**src/rtl/rotary_sw.sv**
```systemverilog
// Rotary selector front end: two-flop sync, per-contact debounce, quadrature detent
// decode and 11-position one-hot selector. Define ROTARY_WRAP_EN to wrap 10<->0.
module rotary_sw #(
  parameter int DEBOUNCE_CYCLES = 50000,
  parameter int RESET_POS       = 0
) (
  input  logic        clk_sys,
  input  logic        rst,
  input  logic        enc_a,
  input  logic        enc_b,
  output logic [10:0] rotary_bus,
  output logic [3:0]  pos,
  output logic        step,
  output logic        dir
);

  localparam int               CNT_W    = $clog2(DEBOUNCE_CYCLES + 1);
  localparam logic [CNT_W-1:0] CNT_LAST = CNT_W'(DEBOUNCE_CYCLES - 1);
  localparam logic [CNT_W-1:0] CNT_ONE  = CNT_W'(1);
  localparam logic [3:0]       RST_POS  = 4'(RESET_POS);
  localparam logic [10:0]      RST_BUS  = 11'b1 << RESET_POS;
  localparam logic signed [3:0] ACC_MAX = 4'sd4;
  localparam logic signed [3:0] ACC_MIN = -4'sd4;

  // Contact pair is packed as {A, B} throughout
  logic [1:0] w_raw;
  logic [1:0] w_deb;

  assign w_raw = {enc_a, enc_b};

  genvar gi;
  generate
    for (gi = 0; gi < 2; gi++) begin : g_contact
      logic [1:0]       r_sync;
      logic             r_deb;
      logic [CNT_W-1:0] r_cnt;

      always_ff @(posedge clk_sys or posedge rst) begin
        if (rst) begin
          r_sync <= 2'b11;
          r_deb  <= 1'b1;
          r_cnt  <= '0;
        end else begin
          r_sync <= {r_sync[0], w_raw[gi]};
          if (r_sync[1] == r_deb) begin
            r_cnt <= '0;
          end else if (r_cnt == CNT_LAST) begin
            r_deb <= r_sync[1];
            r_cnt <= '0;
          end else begin
            r_cnt <= r_cnt + CNT_ONE;
          end
        end
      end

      assign w_deb[gi] = r_deb;
    end
  endgenerate

  // Position of a contact state along the CW Gray cycle 11->01->00->10
  function automatic logic [1:0] gray_idx(input logic [1:0] ab);
    case (ab)
      2'b11:   gray_idx = 2'd0;
      2'b01:   gray_idx = 2'd1;
      2'b00:   gray_idx = 2'd2;
      default: gray_idx = 2'd3;
    endcase
  endfunction

  logic [1:0]        r_ab_prev;
  logic signed [3:0] r_acc;
  logic [3:0]        r_pos;
  logic [10:0]       r_bus;
  logic              r_step;
  logic              r_dir;

  logic [1:0]        w_delta;
  logic              w_moved;
  logic              w_fwd;
  logic              w_rev;
  logic              w_enter_home;
  logic signed [3:0] w_acc_adj;
  logic              w_cw_detent;
  logic              w_ccw_detent;
  logic [3:0]        w_pos_next;
  logic [10:0]       w_bus_next;
  logic              w_move;

  // A delta of 2 means both contacts changed at once and is ignored
  assign w_delta      = gray_idx(w_deb) - gray_idx(r_ab_prev);
  assign w_moved      = (w_deb != r_ab_prev);
  assign w_fwd        = (w_delta == 2'd1);
  assign w_rev        = (w_delta == 2'd3);
  assign w_enter_home = w_moved && (w_deb == 2'b11);

  always_comb begin
    w_acc_adj = r_acc;
    if (w_fwd && (r_acc != ACC_MAX)) begin
      w_acc_adj = r_acc + 4'sd1;
    end else if (w_rev && (r_acc != ACC_MIN)) begin
      w_acc_adj = r_acc - 4'sd1;
    end
  end

  assign w_cw_detent  = w_enter_home && (w_acc_adj == ACC_MAX);
  assign w_ccw_detent = w_enter_home && (w_acc_adj == ACC_MIN);

  always_comb begin
    w_pos_next = r_pos;
    w_move     = 1'b0;
    if (w_cw_detent) begin
      if (r_pos == 4'd10) begin
`ifdef ROTARY_WRAP_EN
        w_pos_next = 4'd0;
        w_move     = 1'b1;
`endif
      end else begin
        w_pos_next = r_pos + 4'd1;
        w_move     = 1'b1;
      end
    end else if (w_ccw_detent) begin
      if (r_pos == 4'd0) begin
`ifdef ROTARY_WRAP_EN
        w_pos_next = 4'd10;
        w_move     = 1'b1;
`endif
      end else begin
        w_pos_next = r_pos - 4'd1;
        w_move     = 1'b1;
      end
    end
  end

  generate
    for (gi = 0; gi < 11; gi++) begin : g_bus
      assign w_bus_next[gi] = (w_pos_next == 4'(gi));
    end
  endgenerate

  always_ff @(posedge clk_sys or posedge rst) begin
    if (rst) begin
      r_ab_prev <= 2'b11;
      r_acc     <= 4'sd0;
      r_pos     <= RST_POS;
      r_bus     <= RST_BUS;
      r_step    <= 1'b0;
      r_dir     <= 1'b1;
    end else begin
      r_ab_prev <= w_deb;
      r_acc     <= w_enter_home ? 4'sd0 : w_acc_adj;
      r_step    <= w_move;
      if (w_move) begin
        r_pos <= w_pos_next;
        r_bus <= w_bus_next;
        r_dir <= w_cw_detent;
      end
    end
  end

  assign rotary_bus = r_bus;
  assign pos        = r_pos;
  assign step       = r_step;
  assign dir        = r_dir;

endmodule

```
**config.mk**
```make
export PLATFORM = ihp-sg13g2
export DESIGN_NAME = rotary_sw
export DESIGN_NICKNAME = d
export VERILOG_FILES = /design/src/rtl/rotary_sw.sv
export SDC_FILE = /design/constraint.sdc
export NUM_CORES = 1
export LEC_CHECK = 0
export BUFFER_PORTS_ARGS = -buffer_cell sg13g2_buf_2
export CORE_MARGIN = 20
export CORE_UTILIZATION = 64
export CTS_BUF_LIST = sg13g2_buf_16
export DETAILED_ROUTE_END_ITERATION = 6
export PLACE_DENSITY = 0.87
export SLEW_MARGIN = 25
export SYNTH_ARGS = -nofsm -noshare
export SYNTH_HDL_FRONTEND = slang
export SYNTH_SLANG_ARGS = --single-unit
```
**constraint.sdc**
```tcl
create_clock -name clk_sys -period 4.9 [get_ports clk_sys]
set_clock_uncertainty 0.2 [all_clocks]
set_input_delay 0 -clock clk_sys [delete_from_list [all_inputs] [get_ports clk_sys]]
set_output_delay 0 -clock clk_sys [all_outputs]
set_load 0.05 [all_outputs]
```
**ihp-sg13g2_excerpts/config.mk**
```make
# Some lines of ihp-sg13g2/config.mk
# A value set with ?= is a default, which the design's own settings replace.
export DONT_USE_CELLS += \
sg13g2_lgcp_1 \
sg13g2_sighold \
sg13g2_slgcp_1 \
sg13g2_dfrbp_2
export IO_PLACER_V ?= Metal2
export IO_PLACER_H ?= Metal3
export CORE_MARGIN ?= 17.5
export PLACE_DENSITY ?= 0.65
export MIN_ROUTING_LAYER    ?= Metal2
export MAX_ROUTING_LAYER    ?= Metal5
```
**ihp-sg13g2_excerpts/tech.lef**
```lef
# Some lines of ihp-sg13g2/lef/sg13g2_tech.lef
LAYER Metal2
  TYPE ROUTING ;
  DIRECTION VERTICAL ;
  PITCH 0.48 ;
  WIDTH 0.20 ;
END Metal2
LAYER Metal3
  TYPE ROUTING ;
  DIRECTION HORIZONTAL ;
  PITCH 0.42 ;
  WIDTH 0.20 ;
END Metal3
LAYER Metal4
  TYPE ROUTING ;
  DIRECTION VERTICAL ;
  PITCH 0.48 ;
  WIDTH 0.20 ;
END Metal4
LAYER Metal5
  TYPE ROUTING ;
  DIRECTION HORIZONTAL ;
  PITCH 0.42 ;
  WIDTH 0.20 ;
END Metal5
# Some lines of ihp-sg13g2/lef/sg13g2_stdcell.lef
SITE CoreSite
  CLASS CORE ;
  SIZE 0.48 BY 3.78 ;
END CoreSite
```
**ihp-sg13g2_excerpts/setRC.tcl**
```tcl
# Some lines of ihp-sg13g2/setRC.tcl
# Resistance in kohm and capacitance in pF, per um of wire. Final timing uses extracted values instead.
set_layer_rc -layer Metal2 -resistance 2.53519E-03 -capacitance 1.69121E-04
set_layer_rc -layer Metal3 -resistance 1.54329E-03 -capacitance 1.82832E-04
set_layer_rc -layer Metal4 -resistance 6.31424E-04 -capacitance 1.66454E-04
set_layer_rc -layer Metal5 -resistance 6.84051E-04 -capacitance 8.57431E-05
set_wire_rc -signal -resistance 2.07259E-03 -capacitance 1.73072E-04
set_wire_rc -clock -resistance 2.48603E-03 -capacitance 1.44812E-04
```
**ihp-sg13g2_excerpts/cells.lib**
```liberty
/* Excerpt of the cell library that the flow read, with its values unchanged. Cells: for some kinds
   of gate, the type with the most total area after synthesis of run 1. Some cells of the worst
   setup path after layout of run 1 are included. Delay tables are given for some arcs of that path,
   cut to the rows and columns near its slews and loads. Where several tables fit an arc's edges,
   the slowest sets its delay; tables that set no delay on this path are left out. Everything else
   is left out. */
/* ihp-sg13g2/lib/sg13g2_stdcell_typ_1p20V_25C.lib */
library (sg13g2_stdcell_typ_1p20V_25C) {
  delay_model : table_lookup;
  capacitive_load_unit (1,pf);
  leakage_power_unit : "1pW";
  time_unit : "1ns";
  voltage_unit : "1V";
  nom_temperature : 25;
  nom_voltage : 1.2;
  operating_conditions (sg13g2_stdcell_typ_1p20V_25C) {
    process : 1;
    temperature : 25;
    voltage : 1.2;
  }
  lu_table_template (TIMING_DELAY_7x7ds1) {
    variable_1 : input_net_transition;
    variable_2 : total_output_net_capacitance;
  }
  cell (sg13g2_a21o_1) {
    area : 12.7008;
    pin (X) {
      direction : "output";
      function : "((A1*A2)+B1)";
      timing () {
        related_pin : "B1";
        timing_sense : positive_unate;
        timing_type : combinational;
        when : "(A1 * !A2)";
        cell_rise (TIMING_DELAY_7x7ds1) {
          index_1 ("0.174, 0.3294");
          index_2 ("0.001, 0.0234");
          values ( \
            "0.1082, 0.178382", \
            "0.137853, 0.21279" \
          );
        }
      }
    }
    pin (A1) {
      direction : "input";
      capacitance : 0.00271758;
    }
    pin (A2) {
      direction : "input";
      capacitance : 0.00280734;
    }
    pin (B1) {
      direction : "input";
      capacitance : 0.00263163;
    }
  }
  cell (sg13g2_buf_1) {
    area : 7.2576;
    pin (X) {
      direction : "output";
      function : "A";
      timing () {
        related_pin : "A";
        timing_sense : positive_unate;
        timing_type : combinational;
        cell_rise (TIMING_DELAY_7x7ds1) {
          index_1 ("0.0966, 0.174");
          index_2 ("0.039, 0.0648, 0.108");
          values ( \
            "0.192875, 0.26469, 0.385024", \
            "0.214343, 0.286279, 0.406452" \
          );
        }
      }
    }
    pin (A) {
      direction : "input";
      capacitance : 0.00226339;
    }
  }
  cell (sg13g2_dfrbpq_1) {
    area : 48.9888;
    cell_leakage_power : 510.516;
    pin (Q) {
      direction : "output";
      function : "IQ";
      timing () {
        related_pin : "CLK";
        timing_sense : non_unate;
        timing_type : rising_edge;
        cell_rise (TIMING_DELAY_7x7ds1) {
          index_1 ("0.0186, 0.0966, 0.174");
          index_2 ("0.0234, 0.039, 0.0648");
          values ( \
            "0.221556, 0.264872, 0.336742", \
            "0.259702, 0.303134, 0.374646", \
            "0.28525, 0.328671, 0.400172" \
          );
        }
      }
    }
    pin (CLK) {
      direction : "input";
      capacitance : 0.00276968;
    }
    pin (D) {
      direction : "input";
      capacitance : 0.00141962;
    }
    pin (RESET_B) {
      direction : "input";
      capacitance : 0.00508666;
    }
    ff (IQ,IQN) {
      clear : "RESET_B'";
      clocked_on : "CLK";
      next_state : "D";
    }
  }
  cell (sg13g2_nand2_1) {
    area : 7.2576;
    cell_leakage_power : 81.2456;
    pin (Y) {
      direction : "output";
      function : "!(A*B)";
    }
    pin (A) {
      direction : "input";
      capacitance : 0.00288593;
    }
    pin (B) {
      direction : "input";
      capacitance : 0.00297812;
    }
  }
  cell (sg13g2_nor2_1) {
    area : 7.2576;
    cell_leakage_power : 82.9235;
    pin (Y) {
      direction : "output";
      function : "!(A+B)";
    }
    pin (A) {
      direction : "input";
      capacitance : 0.00304068;
    }
    pin (B) {
      direction : "input";
      capacitance : 0.00291906;
    }
  }
  cell (sg13g2_nor4_1) {
    area : 10.8864;
    pin (Y) {
      direction : "output";
      function : "!(A+B+C+D)";
      timing () {
        related_pin : "D";
        timing_sense : negative_unate;
        timing_type : combinational;
        cell_rise (TIMING_DELAY_7x7ds1) {
          index_1 ("0.0186, 0.0966");
          index_2 ("0.001, 0.0234");
          values ( \
            "0.0712824, 0.340684", \
            "0.0957404, 0.36616" \
          );
        }
      }
    }
    pin (A) {
      direction : "input";
      capacitance : 0.00298675;
    }
    pin (B) {
      direction : "input";
      capacitance : 0.003003;
    }
    pin (C) {
      direction : "input";
      capacitance : 0.00297233;
    }
    pin (D) {
      direction : "input";
      capacitance : 0.00283259;
    }
  }
  cell (sg13g2_o21ai_1) {
    area : 9.072;
    cell_leakage_power : 126.64;
    pin (Y) {
      direction : "output";
      function : "!((A1+A2)*B1)";
    }
    pin (A1) {
      direction : "input";
      capacitance : 0.00337155;
    }
    pin (A2) {
      direction : "input";
      capacitance : 0.0033406;
    }
    pin (B1) {
      direction : "input";
      capacitance : 0.00320963;
    }
  }
  cell (sg13g2_xnor2_1) {
    area : 14.5152;
    pin (Y) {
      direction : "output";
      function : "!(A^B)";
      timing () {
        related_pin : "B";
        timing_sense : non_unate;
        timing_type : combinational;
        cell_rise (TIMING_DELAY_7x7ds1) {
          index_1 ("0.0966, 0.174, 0.3294");
          index_2 ("0.001, 0.0234, 0.039");
          values ( \
            "0.0754391, 0.216223, 0.306536", \
            "0.0931871, 0.250497, 0.341779", \
            "0.117208, 0.310498, 0.410206" \
          );
        }
      }
    }
    pin (A) {
      direction : "input";
      capacitance : 0.00562179;
    }
    pin (B) {
      direction : "input";
      capacitance : 0.00508831;
    }
  }
  cell (sg13g2_xor2_1) {
    area : 14.5152;
    cell_leakage_power : 184.817;
    pin (X) {
      direction : "output";
      function : "(A^B)";
    }
    pin (A) {
      direction : "input";
      capacitance : 0.00574527;
    }
    pin (B) {
      direction : "input";
      capacitance : 0.00513561;
    }
  }
}
```
# Use of the excerpt's cells after synthesis of run 1
[synth_cells_by_type]
columns = ["cell_type", "n", "area_um2"]
rows = [
  ["dfrbpq_1", 61, 2988.3],
  ["nor2_1", 51, 370.1],
  ["xor2_1", 22, 319.3],
  ["xnor2_1", 17, 246.8],
  ["nand2_1", 28, 203.2],
  ["o21ai_1", 16, 145.2],
  ["nor4_1", 6, 65.3],
  ["a21o_1", 5, 63.5],
  ["buf_1", 7, 50.8],
  ["other types (26)", 117, 1226.4],
  ["all cells", 330, 5678.9],
]

# Cell delays on the worst setup path of the routed design of run 1
# Loads are pin plus wire capacitance. Wire resistance can move a delay away from a plain table lookup.
[layout_launch]
kind = "flip-flop to flip-flop"
launch_clock_arrival_ns = 0.2048
[layout_arcs]
columns = ["cell_type", "arc", "edges", "input_wire_delay_ns", "input_slew_ns", "fanout", "output_load_pF", "arc_delay_ns", "t_out_ns"]
rows = [
  ["dfrbpq_1", "CLK->Q", "rise->rise", 0.0000, 0.0226, 8, 0.0379, 0.2636, 0.4685],
  ["xnor2_1", "B->Y", "rise->rise", 0.0000, 0.1588, 8, 0.0380, 0.3288, 0.7973],
  ["and3_1", "C->X", "rise->rise", 0.0002, 0.3359, 3, 0.0134, 0.2300, 1.0276],
  ["a22oi_1", "B1->Y", "rise->fall", 0.0002, 0.0756, 2, 0.0120, 0.1081, 1.1358],
  ["xnor2_1", "B->Y", "fall->rise", 0.0001, 0.1058, 4, 0.0168, 0.1780, 1.3139],
  ["buf_1", "A->X", "rise->rise", 0.0001, 0.1738, 8, 0.0408, 0.2190, 1.5330],
  ["mux2_1", "S->X", "rise->fall", 0.0009, 0.1719, 2, 0.0097, 0.2181, 1.7520],
  ["nor4_1", "D->Y", "fall->rise", 0.0001, 0.0530, 1, 0.0069, 0.1532, 1.9053],
  ["a21o_1", "B1->X", "rise->rise", 0.0001, 0.1753, 1, 0.0031, 0.1149, 2.0203],
]
[layout_path_end]
arrival_ns = 2.0203
required_time_ns = 4.7945
path_slack_ns = 2.7742

==> results of run 1 <==
==> worst max-delay path, stage by stage (launching register included) <==
cell             delay, ns
sg13g2_dfrbpq_1       0.26
sg13g2_xnor2_1        0.33
sg13g2_and3_1         0.23
sg13g2_a22oi_1        0.11
sg13g2_xnor2_1        0.18
sg13g2_buf_1          0.22
sg13g2_mux2_1         0.22
sg13g2_nor4_1         0.15
sg13g2_a21o_1         0.11
==> synth_stat cells, types with 3 or more instances <==
| library cell | n |
|---|---|
| sg13g2_a21oi_1 | 5 |
| sg13g2_nand4_1 | 18 |
| sg13g2_xor2_1 | 22 |
| sg13g2_nand2_1 | 28 |
| sg13g2_nor3_1 | 9 |
| sg13g2_mux2_1 | 4 |
| sg13g2_nor2b_1 | 4 |
| sg13g2_nor4_1 | 6 |
| sg13g2_and4_1 | 3 |
| sg13g2_a22oi_1 | 4 |
| sg13g2_nand2b_1 | 4 |
| sg13g2_dfrbpq_1 | 61 |
| sg13g2_buf_1 | 7 |
| sg13g2_o21ai_1 | 16 |
| sg13g2_a21o_1 | 5 |
| sg13g2_nor2_1 | 51 |
| sg13g2_and2_1 | 7 |
| sg13g2_inv_1 | 18 |
| sg13g2_xnor2_1 | 17 |
| sg13g2_nor3_2 | 3 |
| sg13g2_or4_1 | 3 |
| sg13g2_nand3_1 | 16 |
==> power by group through the flow <==
| stage | clock network (mW) | logic (mW) | registers (mW) |
|---|---|---|---|
| 6_report | 0.681 | 0.0176 | 0.683 |
| 5_1_grt | 0.705 | 0.0193 | 0.683 |
| 4_1_cts | 0.687 | 0.0178 | 0.683 |
| 3_5_place_dp | 0 | 0.0153 | 0.688 |
| 3_3_place_gp | 0 | 0.0146 | 0.687 |
| 2_1_floorplan | 0 | 0.0101 | 0.688 |
==> final timing paths <==
kind                                                start                          endpoint  slack, ns  cells past startpoint
setup / recovery           g_contact[1].r_deb$_DFFE_PP1P_         rotary_bus[3]$_DFFE_PP0P_       2.77                      8
hold / removal                                      enc_a  g_contact[1].r_sync[0]$_DFF_PP1_       0.06                      3
setup reg to reg           g_contact[1].r_deb$_DFFE_PP1P_         rotary_bus[3]$_DFFE_PP0P_       2.77                      8
hold reg to reg            g_contact[0].r_deb$_DFFE_PP1P_            r_ab_prev[0]$_DFF_PP1_       0.09                      0
max in group asynchronous                             rst                   dir$_DFFE_PP1P_       3.44                      6
min in group asynchronous                             rst  g_contact[0].r_sync[0]$_DFF_PP1_       0.26                      3
==> area by class of cell <==
cell class | instances | area share
Sequential cell | 61 | 0.440
Multi-Input combinational cell | 239 | 0.365
Clock buffer | 17 | 0.113
Timing Repair Buffer | 49 | 0.0643
Inverter | 19 | 0.0155
Clock inverter | 3 | 0.00240
==> routing by layer <==
layer / GRT usage / part of all wire
Metal2: 0.208 / 0.54
Metal3: 0.110 / 0.42
Metal4: 0.000533 / 0.037
Metal5: 0 / 0
==> stage by stage <==
step	total power, mW	area, µm²	cells	setup slack [ns]
final	1.38	6800	388	2.77
after global routing	1.41	6800	388	2.68
after CTS	1.39	6800	388	2.80
after detailed placement	0.703	5930	363	2.86
after global placement	0.702	5930	363	2.97
after floorplan	0.698	5680	330	3.17
==> flip-flops by register name (all words and copies together) (netlist names) <==
signal	flops
g_contact.r_cnt	32
rotary_bus	11
g_contact.r_sync	4
pos	4
r_acc	4
g_contact.r_deb	2
r_ab_prev	2
dir	1
step	1
==> logic make-up (layout without fill, tap and decap cells) <==
family,count (synthesis),after routing,share of synthesized area
muxes,6,6,0.0198
xor gates and xnor gates,39,39,0.0997
buffers and inverters,30,88,0.0374
and+or+nand+nor,162,162,0.259
DFF,61,61,0.526
AOI/OAI and AO/OA,32,32,0.0575
==> repair_timing <==
action	CTS	global route
hold endpoints to repair	7	0
hold buffers	5	0
setup buffers	0	0
==> impl_results.rst, run 1 <==
.. list-table::
   :header-rows: 1

   * - Metric
     - Value
   * - Slew HR
     - 0.834
   * - Number of vias after detailed routing
     - 2502
   * - Global-route congestion overflow total
     - 0
   * - Root Buffer Master
     - sg13g2_buf_16
   * - Count of pins over their slew limit
     - 0
   * - Relative area change from synthesis to final layout
     - 19.7%
   * - Total CTS buffers
     - 17
   * - All-layer global routing usage
     - 0.0763
   * - Synth cell types
     - 35
   * - Sum of routed wire length over all layers
     - 9.35 mm
   * - First-pass detailed-route iteration total
     - 4
   * - Power per standard cell area
     - 203 mW/mm²
   * - Setup repair after global routing missed its margin
     - no
   * - Final weighted congestion in routability-driven placement
     - 0.479
   * - Switch Pwr
     - 0.194 mW
   * - Length of routed wiring on Metal2
     - 5.07 mm
   * - Total of fill cells in the finished design
     - 321
   * - Primary flip-flop cell chosen by synthesis mapping
     - sg13g2_dfrbpq_1
   * - VDD IR max
     - 0.00246 V
   * - Critical Setup Path Class
     - reg -> reg
   * - Actual transition at the worst max-transition pin
     - 0.417 ns
   * - Clock transition at the registers of the reported paths
     - 0.02 ns
   * - TritonCTS sink count
     - 61
   * - Most frequent standard cell in the layout excluding fill and tap cells
     - sg13g2_dfrbpq_1
   * - Antenna violations before repair
     - 0
   * - Seq/Total Area, Yosys
     - 0.526
   * - Maximum clock insertion buffer count
     - 2
   * - Post-DP HPWL
     - 6.20 mm
   * - Highest-count cells in the layout ignoring fill and taps
     - sg13g2_dfrbpq_1, sg13g2_nor2_1, sg13g2_nand2_1
   * - Maximum fanout encountered on the critical timing path
     - 8
   * - Horizontal die dimension
     - 134 µm
   * - First-pass GRT wire length
     - 15.5 mm
   * - Crit path required time
     - 4.79 ns
   * - Pin count of the biggest net entering global routing
     - 17
   * - Top-Level Pins
     - 21
   * - Total negative setup slack
     - 0 ns
   * - Remaining number of nets flagged by the antenna check after routing
     - 0
   * - Buffers added on ports
     - 20
   * - Type of origin of the critical path
     - flop
   * - Fmax
     - 470 MHz
   * - Well-tap cell count
     - 0
   * - Synth Net Count
     - 334
   * - Synthesis Warnings
     - 1
   * - Worst EP arrival
     - 2.02 ns
   * - Largest cells by area after synthesis
     - sg13g2_dfrbpq_1, sg13g2_nor2_1, sg13g2_xor2_1, sg13g2_xnor2_1, sg13g2_nand2_1
   * - Vias in the first global route
     - 2539
   * - Share of cells above drive strength 1
     - 0.126
   * - Area used by multi-input combinational logic
     - 0.00248 mm²
   * - Total of flip-flops plus latches after synthesis
     - 61
   * - Worst-case hold slack
     - 0.0630 ns
   * - Core area
     - 0.00849 mm²
   * - Final core utilization
     - 0.800
   * - Final count of negative-setup-slack endpoints
     - 0
   * - Critical Path End Type
     - flop
   * - Cell accounting for the most synthesized area
     - sg13g2_dfrbpq_1
   * - Die Outline Area
     - 0.0180 mm²
   * - Failing checks
     - fanout limit
   * - CTS tree
     - built
   * - Clock network power share
     - 0.493
   * - DRC viols
     - 0
   * - FF+latch area
     - 0.00299 mm²
   * - Metal3 WL post-DR
     - 3.93 mm
   * - Mean post-synth cell area
     - 17.2 µm²
   * - Share of the clock period used by the worst path after layout
     - 0.434
   * - Pins over their fanout limit
     - 1
   * - Total number of H-tree levels
     - 4
   * - Shortest clock period the worst path allows after layout
     - 2.13 ns
   * - Die extent in y
     - 134 µm
   * - Endpoints failing hold
     - 0
   * - Seq pwr share
     - 0.494
   * - DR vias/cell
     - 6.45
   * - Antenna fix cells
     - 0
   * - Number of gates resized after cts
     - 0
   * - Clock latency of the later-clocked register in the worst-skew pair
     - 0.21 ns
   * - Internal Pwr Total
     - 1.19 mW
   * - Total leakage power
     - 159 nW
   * - Routed wire length on Metal4
     - 349 µm
   * - Classification of the worst-slack hold path
     - in -> reg
   * - Number of cells produced by synthesis
     - 330
   * - Post-detailed-route wirelength per cell
     - 24.1 µm
   * - Netlist area before placement
     - 0.00568 mm²
   * - Number of max-cap violations
     - 0
   * - Rows
     - 24
   * - Switching fraction of total power
     - 0.141
   * - Status
     - complete, but fails checks
   * - Layout net count
     - 391
   * - DRC marker count from the first detailed-route iteration
     - 167
   * - Comb power frac
     - 0.013
   * - Post-synth top area share
     - 0.526
   * - Initial cell density of the core
     - 0.669
Note: power is estimated with default switching activity, not from simulation.
==> run 2: changes to the inputs <==
ABC_AREA = 1   (was not set)
CORE_UTILIZATION = 59   (was 64)
PLACE_DENSITY = 0.81   (was 0.87)
clock period = 2 ns   (was 4.9 ns; I/O delays follow)
==> run 2 against run 1 <==
  * The flow finishes with violations (fanout limit, setup timing)
  * Register-to-register slack worse by 2.9 ns
  * Clock power up 140%
  * Wire length grew 2.4%
  * Sequential share of layout area is 0.52 points lower
  * Cell count grew 11%
  * Fmax grew 0.24%
  * Setup slack worse by 2.9 ns
  * Die area grew 1.6%
  * Highest routed layer unchanged
  * Largest cell class unchanged
  * Non-clock buffer count is 22 higher
  * Largest power group unchanged
  * Area after synthesis down 5.7%
  * Critical path depth is 7 higher
  * Power is 140% higher
==> impl_results.rst, run 2 <==
.. list-table::
   :header-rows: 1

   * - Metric
     - Value
   * - Most frequent standard cell in the layout excluding fill and tap cells
     - sg13g2_dfrbpq_1
   * - Global-route congestion overflow total
     - 0 (unchanged)
   * - Number of vias after detailed routing
     - 2541 (+1.6%)
   * - Clock network power share
     - 0.492 (about the same)
   * - Share of cells above drive strength 1
     - 0.271 (+0.145)
   * - Slew HR
     - 0.910 (+0.0766)
   * - Primary flip-flop cell chosen by synthesis mapping
     - sg13g2_dfrbpq_1
   * - Total negative setup slack
     - -1.11 ns (-1.11 ns)
   * - Flip-flop count of the largest register, all copies and words added
     - 32 (unchanged)
   * - CP Launch Point
     - r_ab_prev[0]$_DFF_PP1_
   * - Cell accounting for the most synthesized area
     - sg13g2_dfrbpq_1
   * - Critical Path End Type
     - flop
   * - Total of flip-flops plus latches after synthesis
     - 61 (unchanged)
   * - Post-detailed-route wirelength per cell
     - 22.2 µm (-7.8%)
   * - Worst setup slack for register-to-register paths
     - -0.12 ns (-2.90 ns)
   * - Category of cells accounting for the largest share of critical-path delay
     - simple AND/OR/NAND/NOR gates
   * - Top-Level Pins
     - 21 (unchanged)
   * - Internal Pwr Total
     - 2.91 mW (+140%)
   * - Maximum clock insertion buffer count
     - 2 (unchanged)
   * - Crit path cell chain
     - xnor2_1 > nand2_1 > a21oi_2 > nand3_1 > nand2_2 > nand2_2 > nand2_2 > nand3_1 > nor2_2 > o21ai_1 > nand2_2 > nand2_2 > nor2_2 > nand2_2 > nand2_2
   * - Share of the synthesized netlist area taken by xor and xnor gates
     - 0.0325 (-0.0672)
   * - Clock transition at the registers of the reported paths
     - 0.02 ns (about the same)
   * - DRC viols
     - 0 (unchanged)
   * - Well-tap cell count
     - 0 (unchanged)
   * - Endpoint of the most critical setup path
     - rotary_bus[5]$_DFFE_PP0P_
   * - Die extent in y
     - 135 µm (+0.79%)
   * - Switching fraction of total power
     - 0.138 (-0.00227)
   * - Setup repair after global routing missed its margin
     - yes
   * - Final count of negative-setup-slack endpoints
     - 13 (+13)
   * - DRC marker count from the first detailed-route iteration
     - 144 (-14%)
   * - Synth Net Count
     - 347 (+3.9%)
   * - Classification of the worst-slack hold path
     - in -> reg
   * - Worst Path Buf+Inv
     - 0 (-1)
   * - All-layer global routing usage
     - 0.0721 (-0.00418)
   * - Synthesis Warnings
     - 1 (unchanged)
   * - Horizontal die dimension
     - 135 µm (+0.79%)
   * - Critical Setup Path Class
     - reg -> reg
   * - Number of max-cap violations
     - 0 (unchanged)
   * - Fmax
     - 472 MHz (+0.24%)
   * - Failing checks
     - fanout limit, setup timing
   * - Total CTS buffers
     - 17 (unchanged)
   * - Pins over their fanout limit
     - 1 (unchanged)
   * - Vias in the first global route
     - 2461 (-3.1%)
   * - Relative area change from synthesis to final layout
     - 28.8%
   * - Type of origin of the critical path
     - flop
   * - Share of the clock period used by the worst path after layout
     - 1.06 (+0.627)
   * - First-pass GRT wire length
     - 14.6 mm (-6.0%)
   * - Antenna violations before repair
     - 0 (unchanged)
   * - Seq/Total Area, Yosys
     - 0.558 (+0.0319)
   * - FF+latch area
     - 0.00300 mm² (+0.30%)
   * - Multiplexer fraction of the synthesized cell area
     - 0.00678 (-0.0130)
   * - Maximum fanout encountered on the critical timing path
     - 5 (-3)
   * - Post-synthesis compound-gate area fraction
     - 0.0227 (-0.0348)
   * - Final weighted congestion in routability-driven placement
     - 0.490 (+2.3%)
   * - DP Worst Slack
     - -0.0770 ns (-2.94 ns)
   * - Worst flop-to-flop path startpoint
     - r_ab_prev[0]$_DFF_PP1_
   * - Sum of routed wire length over all layers
     - 9.57 mm (+2.4%)
   * - Worst EP arrival
     - 2.01 ns (about the same)
   * - Number of cells after detailed placement
     - 383 (+5.5%)
   * - Rows
     - 24 (unchanged)
   * - Area used by multi-input combinational logic
     - 0.00224 mm² (-9.4%)
   * - Mean post-synth cell area
     - 15.6 µm² (-9.3%)
   * - Finished layout cell area
     - 0.00690 mm² (+1.5%)
   * - Largest cells by area after synthesis
     - sg13g2_dfrbpq_1, sg13g2_nand2_1, sg13g2_nor2_1, sg13g2_nor3_1, sg13g2_inv_1
   * - Actual transition at the worst max-transition pin
     - 0.225 ns (-0.192 ns)
   * - Netlist area before placement
     - 0.00535 mm² (-5.7%)
   * - Total number of H-tree levels
     - 4 (unchanged)
   * - Post-synth top area share
     - 0.558 (+0.0319)
   * - Pin count of the biggest net entering global routing
     - 17 (unchanged)
   * - Cell with the biggest individual delay on the critical path
     - sg13g2_dfrbpq_2
   * - Antenna fix cells
     - 0 (unchanged)
   * - Die Outline Area
     - 0.0183 mm² (+1.6%)
   * - TritonCTS sink count
     - 61 (unchanged)
   * - Power per standard cell area
     - 489 mW/mm² (+140%)
   * - Status
     - complete, but fails checks
   * - Endpoint of the worst register-to-register path
     - rotary_bus[5]$_DFFE_PP0P_
   * - Dominant combinational cell family by area after synthesis
     - simple AND/OR/NAND/NOR gates
   * - Worst reg-to-reg path cell count
     - 15 (+7)
   * - Layout net count
     - 434 (+11%)
   * - Critical path depth in cells
     - 15 (+7)
   * - Comb power frac
     - 0.013 (about the same)
   * - Endpoints failing hold
     - 0 (unchanged)
   * - Area after DPL
     - 0.00566 mm² (-4.5%)
   * - Total of fill cells in the finished design
     - 288 (-10%)
   * - Longest individual stage delay on the worst path
     - 0.22 ns (-0.11 ns)
   * - Basic-gate share of the synthesized area counting and, or, nand and nor cells
     - 0.328 (+0.0689)
   * - Cell types with the highest counts after synthesis
     - sg13g2_nand2_1, sg13g2_dfrbpq_1, sg13g2_nor2_1, sg13g2_inv_1, sg13g2_nor3_1
   * - Post-DP HPWL
     - 5.90 mm (-5.0%)
   * - Count of pins over their slew limit
     - 0 (unchanged)
   * - Number of cells produced by synthesis
     - 343 (+3.9%)
   * - Root Buffer Master
     - sg13g2_buf_16
   * - Fin worst setup slack
     - -0.121 ns (-2.90 ns)
   * - Remaining number of nets flagged by the antenna check after routing
     - 0 (unchanged)
   * - Non-filler instance count after layout
     - 431 (+11%)
   * - Seq pwr share
     - 0.495 (about the same)
   * - Crit path required time
     - 1.89 ns (-2.90 ns)
   * - Total leakage power
     - 174 nW (+9.7%)
   * - Synth cell types
     - 23 (-34%)
   * - First-pass detailed-route iteration total
     - 4 (unchanged)
   * - DR vias/cell
     - 5.90 (-8.6%)
   * - CTS tree
     - built
   * - Buffers added on ports
     - 20 (unchanged)
   * - Most common cell in the netlist
     - sg13g2_nand2_1
   * - Switch Pwr
     - 0.467 mW (+140%)
   * - Most common cell type on the critical path
     - sg13g2_nand2_2
   * - Shortest clock period the worst path allows after layout
     - 2.12 ns (-0.00499 ns)
   * - VDD IR max
     - 0.00295 V (+20%)
   * - Core area
     - 0.00862 mm² (+1.5%)
   * - Register with the most flip-flops
     - g_contact.r_cnt
   * - Initial cell density of the core
     - 0.621 (-0.0478)
   * - Clock latency of the later-clocked register in the worst-skew pair
     - 0.21 ns (about the same)
   * - Highest-count cells in the layout ignoring fill and taps
     - sg13g2_dfrbpq_1, sg13g2_nand2_1, sg13g2_nor2_1
-- run 2: cell count changes in the layout (fill, tap and decap cells not counted), moves of 7 or more --
cell,change
sg13g2_nor2b_2,+7
sg13g2_inv_1,+20
sg13g2_nor2_1,-9
sg13g2_o21ai_1,-13
sg13g2_nand2_2,+41
sg13g2_nand2_1,+16
sg13g2_xor2_1,-18
sg13g2_xnor2_1,-9
sg13g2_nand4_1,-15
sg13g2_and2_1,-7
sg13g2_nor2_2,+11
sg13g2_nor3_1,+27
sg13g2_buf_1,+16
-- run 2: cell type report --
class,count,share of cell area
Clock inverter,3,0.00237
Multi-Input combinational cell,237,0.325
Sequential cell,61,0.435
Inverter,42,0.0342
Timing Repair Buffer,71,0.0918
Clock buffer,17,0.112
-- run 2: how the worst min path moves through the flow --
stage	endpoint	cells past startpoint	slack, ns	from
2_1_floorplan	g_contact[0].r_sync[0]$_DFF_PP1_	1	-0.15	enc_b
3_3_place_gp	g_contact[0].r_sync[0]$_DFF_PP1_	2	-0.09	enc_b
3_5_place_dp	g_contact[0].r_sync[0]$_DFF_PP1_	2	-0.08	enc_b
4_1_cts	g_contact[1].r_sync[0]$_DFF_PP1_	3	0.06	enc_a
5_1_grt	g_contact[1].r_sync[0]$_DFF_PP1_	3	0.07	enc_a
6_report	g_contact[1].r_sync[0]$_DFF_PP1_	3	0.07	enc_a
-- run 2: power groups by stage --
stage | Combinational (mW) | Sequential, mW | Clock, mW
floorplan | 0.0219 | 1.68 | 0
global placement | 0.0348 | 1.68 | 0
detailed placement | 0.0359 | 1.68 | 0
CTS | 0.0422 | 1.67 | 1.67
global route | 0.0472 | 1.67 | 1.72
finish | 0.0428 | 1.67 | 1.66
-- run 2: logic make-up (layout without fill, tap and decap cells) --
| family | count (synthesis) | count (layout) |
|---|---|---|
| xor gates and xnor gates | 12 | 12 |
| DFF | 61 | 61 |
| AOI/OAI and AO/OA | 11 | 11 |
| buffers and inverters | 45 | 133 |
| and+or+nand+nor | 212 | 212 |
| muxes | 2 | 2 |
-- run 2: tightest hold or removal path, cell delays in order --
cell	delay, ns
sg13g2_dlygate4sd3_1	0.34
sg13g2_buf_2	0.07
sg13g2_inv_1	0.02
-- run 2: metrics by stage --
| stage | power (mW) | hold slack (ns) | util |
|---|---|---|---|
| floorplan | 1.70 | -0.149 | - |
| global placement | 1.71 | -0.0921 | 0.657 |
| detailed placement | 1.72 | -0.0848 | 0.657 |
| CTS | 3.38 | 0.0588 | 0.771 |
| global route | 3.44 | 0.0687 | 0.800 |
| finish | 3.37 | 0.0678 | 0.800 |
-- run 2: routing by layer --
layer	part of all wire	routed length, µm	GRT usage
Metal2	0.57	5460	0.199
Metal3	0.38	3600	0.102
Metal4	0.053	509	0.000523
Metal5	0	0	0
-- run 2: what timing repair did --
action                     CTS  global route
gates resized for setup      9            44
setup endpoints to repair   12            23
hold buffers                 5             0
pin swaps                    9            25
setup buffers               11            12
cloned                       0             0
hold endpoints to repair     8             0
==> run 3: changes to the inputs <==
SKIP_CTS_REPAIR_TIMING = 1   (was not set)
==> run 3 against run 2 <==
  * The flow finishes with violations (hold timing, fanout limit, setup timing)
  * First-iteration DRC count grew 0.69%
  * Utilization is 1.9 points lower
  * Count of clock-buffer cells in the layout stayed put
==> impl_results.rst, run 3 (synthesis gave the netlist of run 2 again) <==
.. list-table::
   :header-rows: 1

   * - Metric
     - Value
   * - Global-route congestion overflow total
     - 0 (unchanged)
   * - Number of vias after detailed routing
     - 2405 (-5.4%)
   * - Status
     - complete, but fails checks
   * - Comb power frac
     - 0.012 (about the same)
   * - Maximum fanout encountered on the critical timing path
     - 5 (unchanged)
   * - Buffers added on ports
     - 20 (unchanged)
   * - Total of fill cells in the finished design
     - 320 (+11%)
   * - Rows
     - 24 (unchanged)
   * - Final count of negative-setup-slack endpoints
     - 11 (-2)
   * - Vias in the first global route
     - 2366 (-3.9%)
   * - CTS tree
     - built
   * - Cell depth of the worst min-delay path
     - 0 (-3)
   * - Worst Path Buf+Inv
     - 0 (unchanged)
   * - Count of pins over their slew limit
     - 0 (unchanged)
   * - Post-DP HPWL
     - 5.90 mm (unchanged)
   * - Number of max-cap violations
     - 0 (unchanged)
   * - Initial cell density of the core
     - 0.621 (unchanged)
   * - Seq pwr share
     - 0.495 (about the same)
   * - Die Outline Area
     - 0.0183 mm² (unchanged)
   * - Total leakage power
     - 177 nW (+1.4%)
   * - Remaining number of nets flagged by the antenna check after routing
     - 0 (unchanged)
   * - Register with the most flip-flops
     - g_contact.r_cnt
   * - TritonCTS sink count
     - 61 (unchanged)
   * - Category of cells accounting for the largest share of critical-path delay
     - simple AND/OR/NAND/NOR gates
   * - Type of origin of the critical path
     - flop
   * - Root Buffer Master
     - sg13g2_buf_16
   * - Slew HR
     - 0.912 (+0.00166)
   * - DRC viols
     - 0 (unchanged)
   * - Total negative setup slack
     - -0.537 ns (+0.571 ns)
   * - Hold Path Sink
     - g_contact[1].r_sync[1]$_DFF_PP1_
   * - First-pass GRT wire length
     - 13.8 mm (-5.0%)
   * - First-pass detailed-route iteration total
     - 4 (unchanged)
   * - Failing checks
     - hold timing, fanout limit, setup timing
   * - Power per standard cell area
     - 501 mW/mm² (+2.4%)
   * - Antenna violations before repair
     - 0 (unchanged)
   * - Final core utilization
     - 0.781 (-0.0194)
   * - Actual transition at the worst max-transition pin
     - 0.220 ns (-0.00416 ns)
   * - Critical Setup Path Class
     - reg -> reg
   * - Flip-flop count of the largest register, all copies and words added
     - 32 (unchanged)
   * - Switch Pwr
     - 0.467 mW (+0.19%)
   * - DRC marker count from the first detailed-route iteration
     - 145 (+0.69%)
   * - Most common cell type on the critical path
     - sg13g2_nand2_2
   * - HP Start
     - g_contact[1].r_sync[0]$_DFF_PP1_
   * - Worst setup slack for register-to-register paths
     - -0.11 ns (about the same)
   * - FF+latch area
     - 0.00300 mm² (about the same)
   * - Longest individual stage delay on the worst path
     - 0.21 ns (about the same)
   * - Sum of routed wire length over all layers
     - 8.99 mm (-6.1%)
   * - DP Worst Slack
     - -0.0770 ns (unchanged)
   * - Most frequent standard cell in the layout excluding fill and tap cells
     - sg13g2_dfrbpq_1
   * - Area used by multi-input combinational logic
     - 0.00221 mm² (-1.6%)
   * - Crit path required time
     - 1.89 ns (about the same)
   * - Total number of H-tree levels
     - 4 (unchanged)
   * - Layout net count
     - 420 (-3.2%)
   * - Horizontal die dimension
     - 135 µm (unchanged)
   * - Pins over their fanout limit
     - 1 (unchanged)
   * - Top-Level Pins
     - 21 (unchanged)
   * - Post-detailed-route wirelength per cell
     - 21.5 µm (-2.9%)
   * - Classification of the worst-slack hold path
     - reg -> reg
   * - Maximum clock insertion buffer count
     - 2 (unchanged)
   * - Endpoint of the worst register-to-register path
     - rotary_bus[5]$_DFFE_PP0P_
   * - Share of cells above drive strength 1
     - 0.252 (-0.0197)
   * - Worst reg-to-reg path cell count
     - 15 (unchanged)
   * - Die extent in y
     - 135 µm (unchanged)
   * - Final weighted congestion in routability-driven placement
     - 0.490 (unchanged)
   * - Setup repair after global routing missed its margin
     - yes
   * - Share of the clock period used by the worst path after layout
     - 1.06 (-0.00536)
   * - Clock transition at the registers of the reported paths
     - 0.02 ns (about the same)
   * - Internal Pwr Total
     - 2.90 mW (about the same)
   * - Highest-count cells in the layout ignoring fill and taps
     - sg13g2_dfrbpq_1, sg13g2_nand2_1, sg13g2_nor2_1
   * - Relative area change from synthesis to final layout
     - 25.7%
   * - Critical Path End Type
     - flop
   * - Worst flop-to-flop path startpoint
     - r_ab_prev[0]$_DFF_PP1_
   * - Total CTS buffers
     - 17 (unchanged)
   * - Clock latency of the later-clocked register in the worst-skew pair
     - 0.21 ns (about the same)
   * - Worst EP arrival
     - 2.00 ns (about the same)
   * - Shortest clock period the worst path allows after layout
     - 2.11 ns (-0.0107 ns)
   * - All-layer global routing usage
     - 0.0684 (-0.00373)
   * - Worst-case hold slack
     - -0.00791 ns (-0.0757 ns)
   * - Pin count of the biggest net entering global routing
     - 17 (unchanged)
   * - Endpoints failing hold
     - 1 (+1)
   * - Antenna fix cells
     - 0 (unchanged)
   * - Switching fraction of total power
     - 0.139 (+0.000305)
   * - Core area
     - 0.00862 mm² (unchanged)
   * - DR vias/cell
     - 5.77 (-2.2%)
   * - Cell with the biggest individual delay on the critical path
     - sg13g2_dfrbpq_2
   * - Crit path cell chain
     - xor2_1 > nand2_2 > a21oi_2 > nand3_1 > nand2_2 > nand2_2 > nand2_2 > nand3_1 > nor2_2 > o21ai_1 > nand2_2 > nand2_2 > nor2_2 > nand2_2 > nand2_2
   * - VDD IR max
     - 0.00389 V (+32%)
   * - Clock network power share
     - 0.493 (about the same)
   * - Well-tap cell count
     - 0 (unchanged)
   * - Fmax
     - 474 MHz (+0.51%)
   * - Fin worst setup slack
     - -0.110 ns (+0.0107 ns)
[run 3: worst max path at each step]
| stage | startpoint | slack [ns] | end | cells past startpoint |
|---|---|---|---|---|
| 3_5_place_dp | g_contact[0].r_deb$_DFFE_PP1P_ | -0.08 | rotary_bus[9]$_DFFE_PP0P_ | 14 |
| 4_1_cts | r_ab_prev[0]$_DFF_PP1_ | -0.11 | rotary_bus[5]$_DFFE_PP0P_ | 14 |
| 3_3_place_gp | r_ab_prev[0]$_DFF_PP1_ | 0.04 | rotary_bus[6]$_DFFE_PP0P_ | 17 |
| 6_report | r_ab_prev[0]$_DFF_PP1_ | -0.11 | rotary_bus[5]$_DFFE_PP0P_ | 15 |
| 2_1_floorplan | g_contact[0].r_deb$_DFFE_PP1P_ | 0.17 | rotary_bus[0]$_DFFE_PP1P_ | 15 |
| 5_1_grt | r_ab_prev[0]$_DFF_PP1_ | -0.25 | rotary_bus[5]$_DFFE_PP0P_ | 15 |
[run 3: cell type report]
cell class | count | share of cell area
repair buffers | 57 | 0.0749
clock inverters | 3 | 0.00243
multi-input cells | 237 | 0.328
inverters | 42 | 0.0350
clock buffers | 17 | 0.115
flip-flops and latches | 61 | 0.445
[run 3: per-layer routing]
metal / routed length [µm] / part of all wire / track usage
Metal5: 13 / 0.0014 / 0
Metal4: 262 / 0.029 / 0
Metal3: 3350 / 0.37 / 0.102
Metal2: 5360 / 0.60 / 0.181
[run 3: power by group through the flow]
stage               clock (mW)  sequential (mW)  combinational [mW]
floorplan                    0             1.68              0.0219
global placement             0             1.68              0.0348
detailed placement           0             1.68              0.0359
CTS                       1.67             1.67              0.0365
global route              1.73             1.67              0.0462
finish                    1.66             1.67              0.0416
[run 3: through the flow]
step / hold slack, ns / power (mW) / area [µm²] / std cells
after floorplan: -0.149 / 1.70 / 5350 / 343
after global placement: -0.0921 / 1.71 / 5660 / 383
after detailed placement: -0.0848 / 1.72 / 5660 / 383
after CTS: -0.304 / 3.38 / 6450 / 403
after global routing: -0.00183 / 3.44 / 6730 / 417
final: -0.00791 / 3.37 / 6730 / 417
[run 3: worst reg2reg max path, stage delays in order, from the launching register on]
cell and delay [ns]:
sg13g2_dfrbpq_2 0.21, sg13g2_xor2_1 0.17, sg13g2_nand2_2 0.14, sg13g2_a21oi_2 0.13
sg13g2_nand3_1 0.15, sg13g2_nand2_2 0.07, sg13g2_nand2_2 0.06, sg13g2_nand2_2 0.04
sg13g2_nand3_1 0.15, sg13g2_nor2_2 0.15, sg13g2_o21ai_1 0.09, sg13g2_nand2_2 0.07
sg13g2_nand2_2 0.10, sg13g2_nor2_2 0.13, sg13g2_nand2_2 0.09, sg13g2_nand2_2 0.05
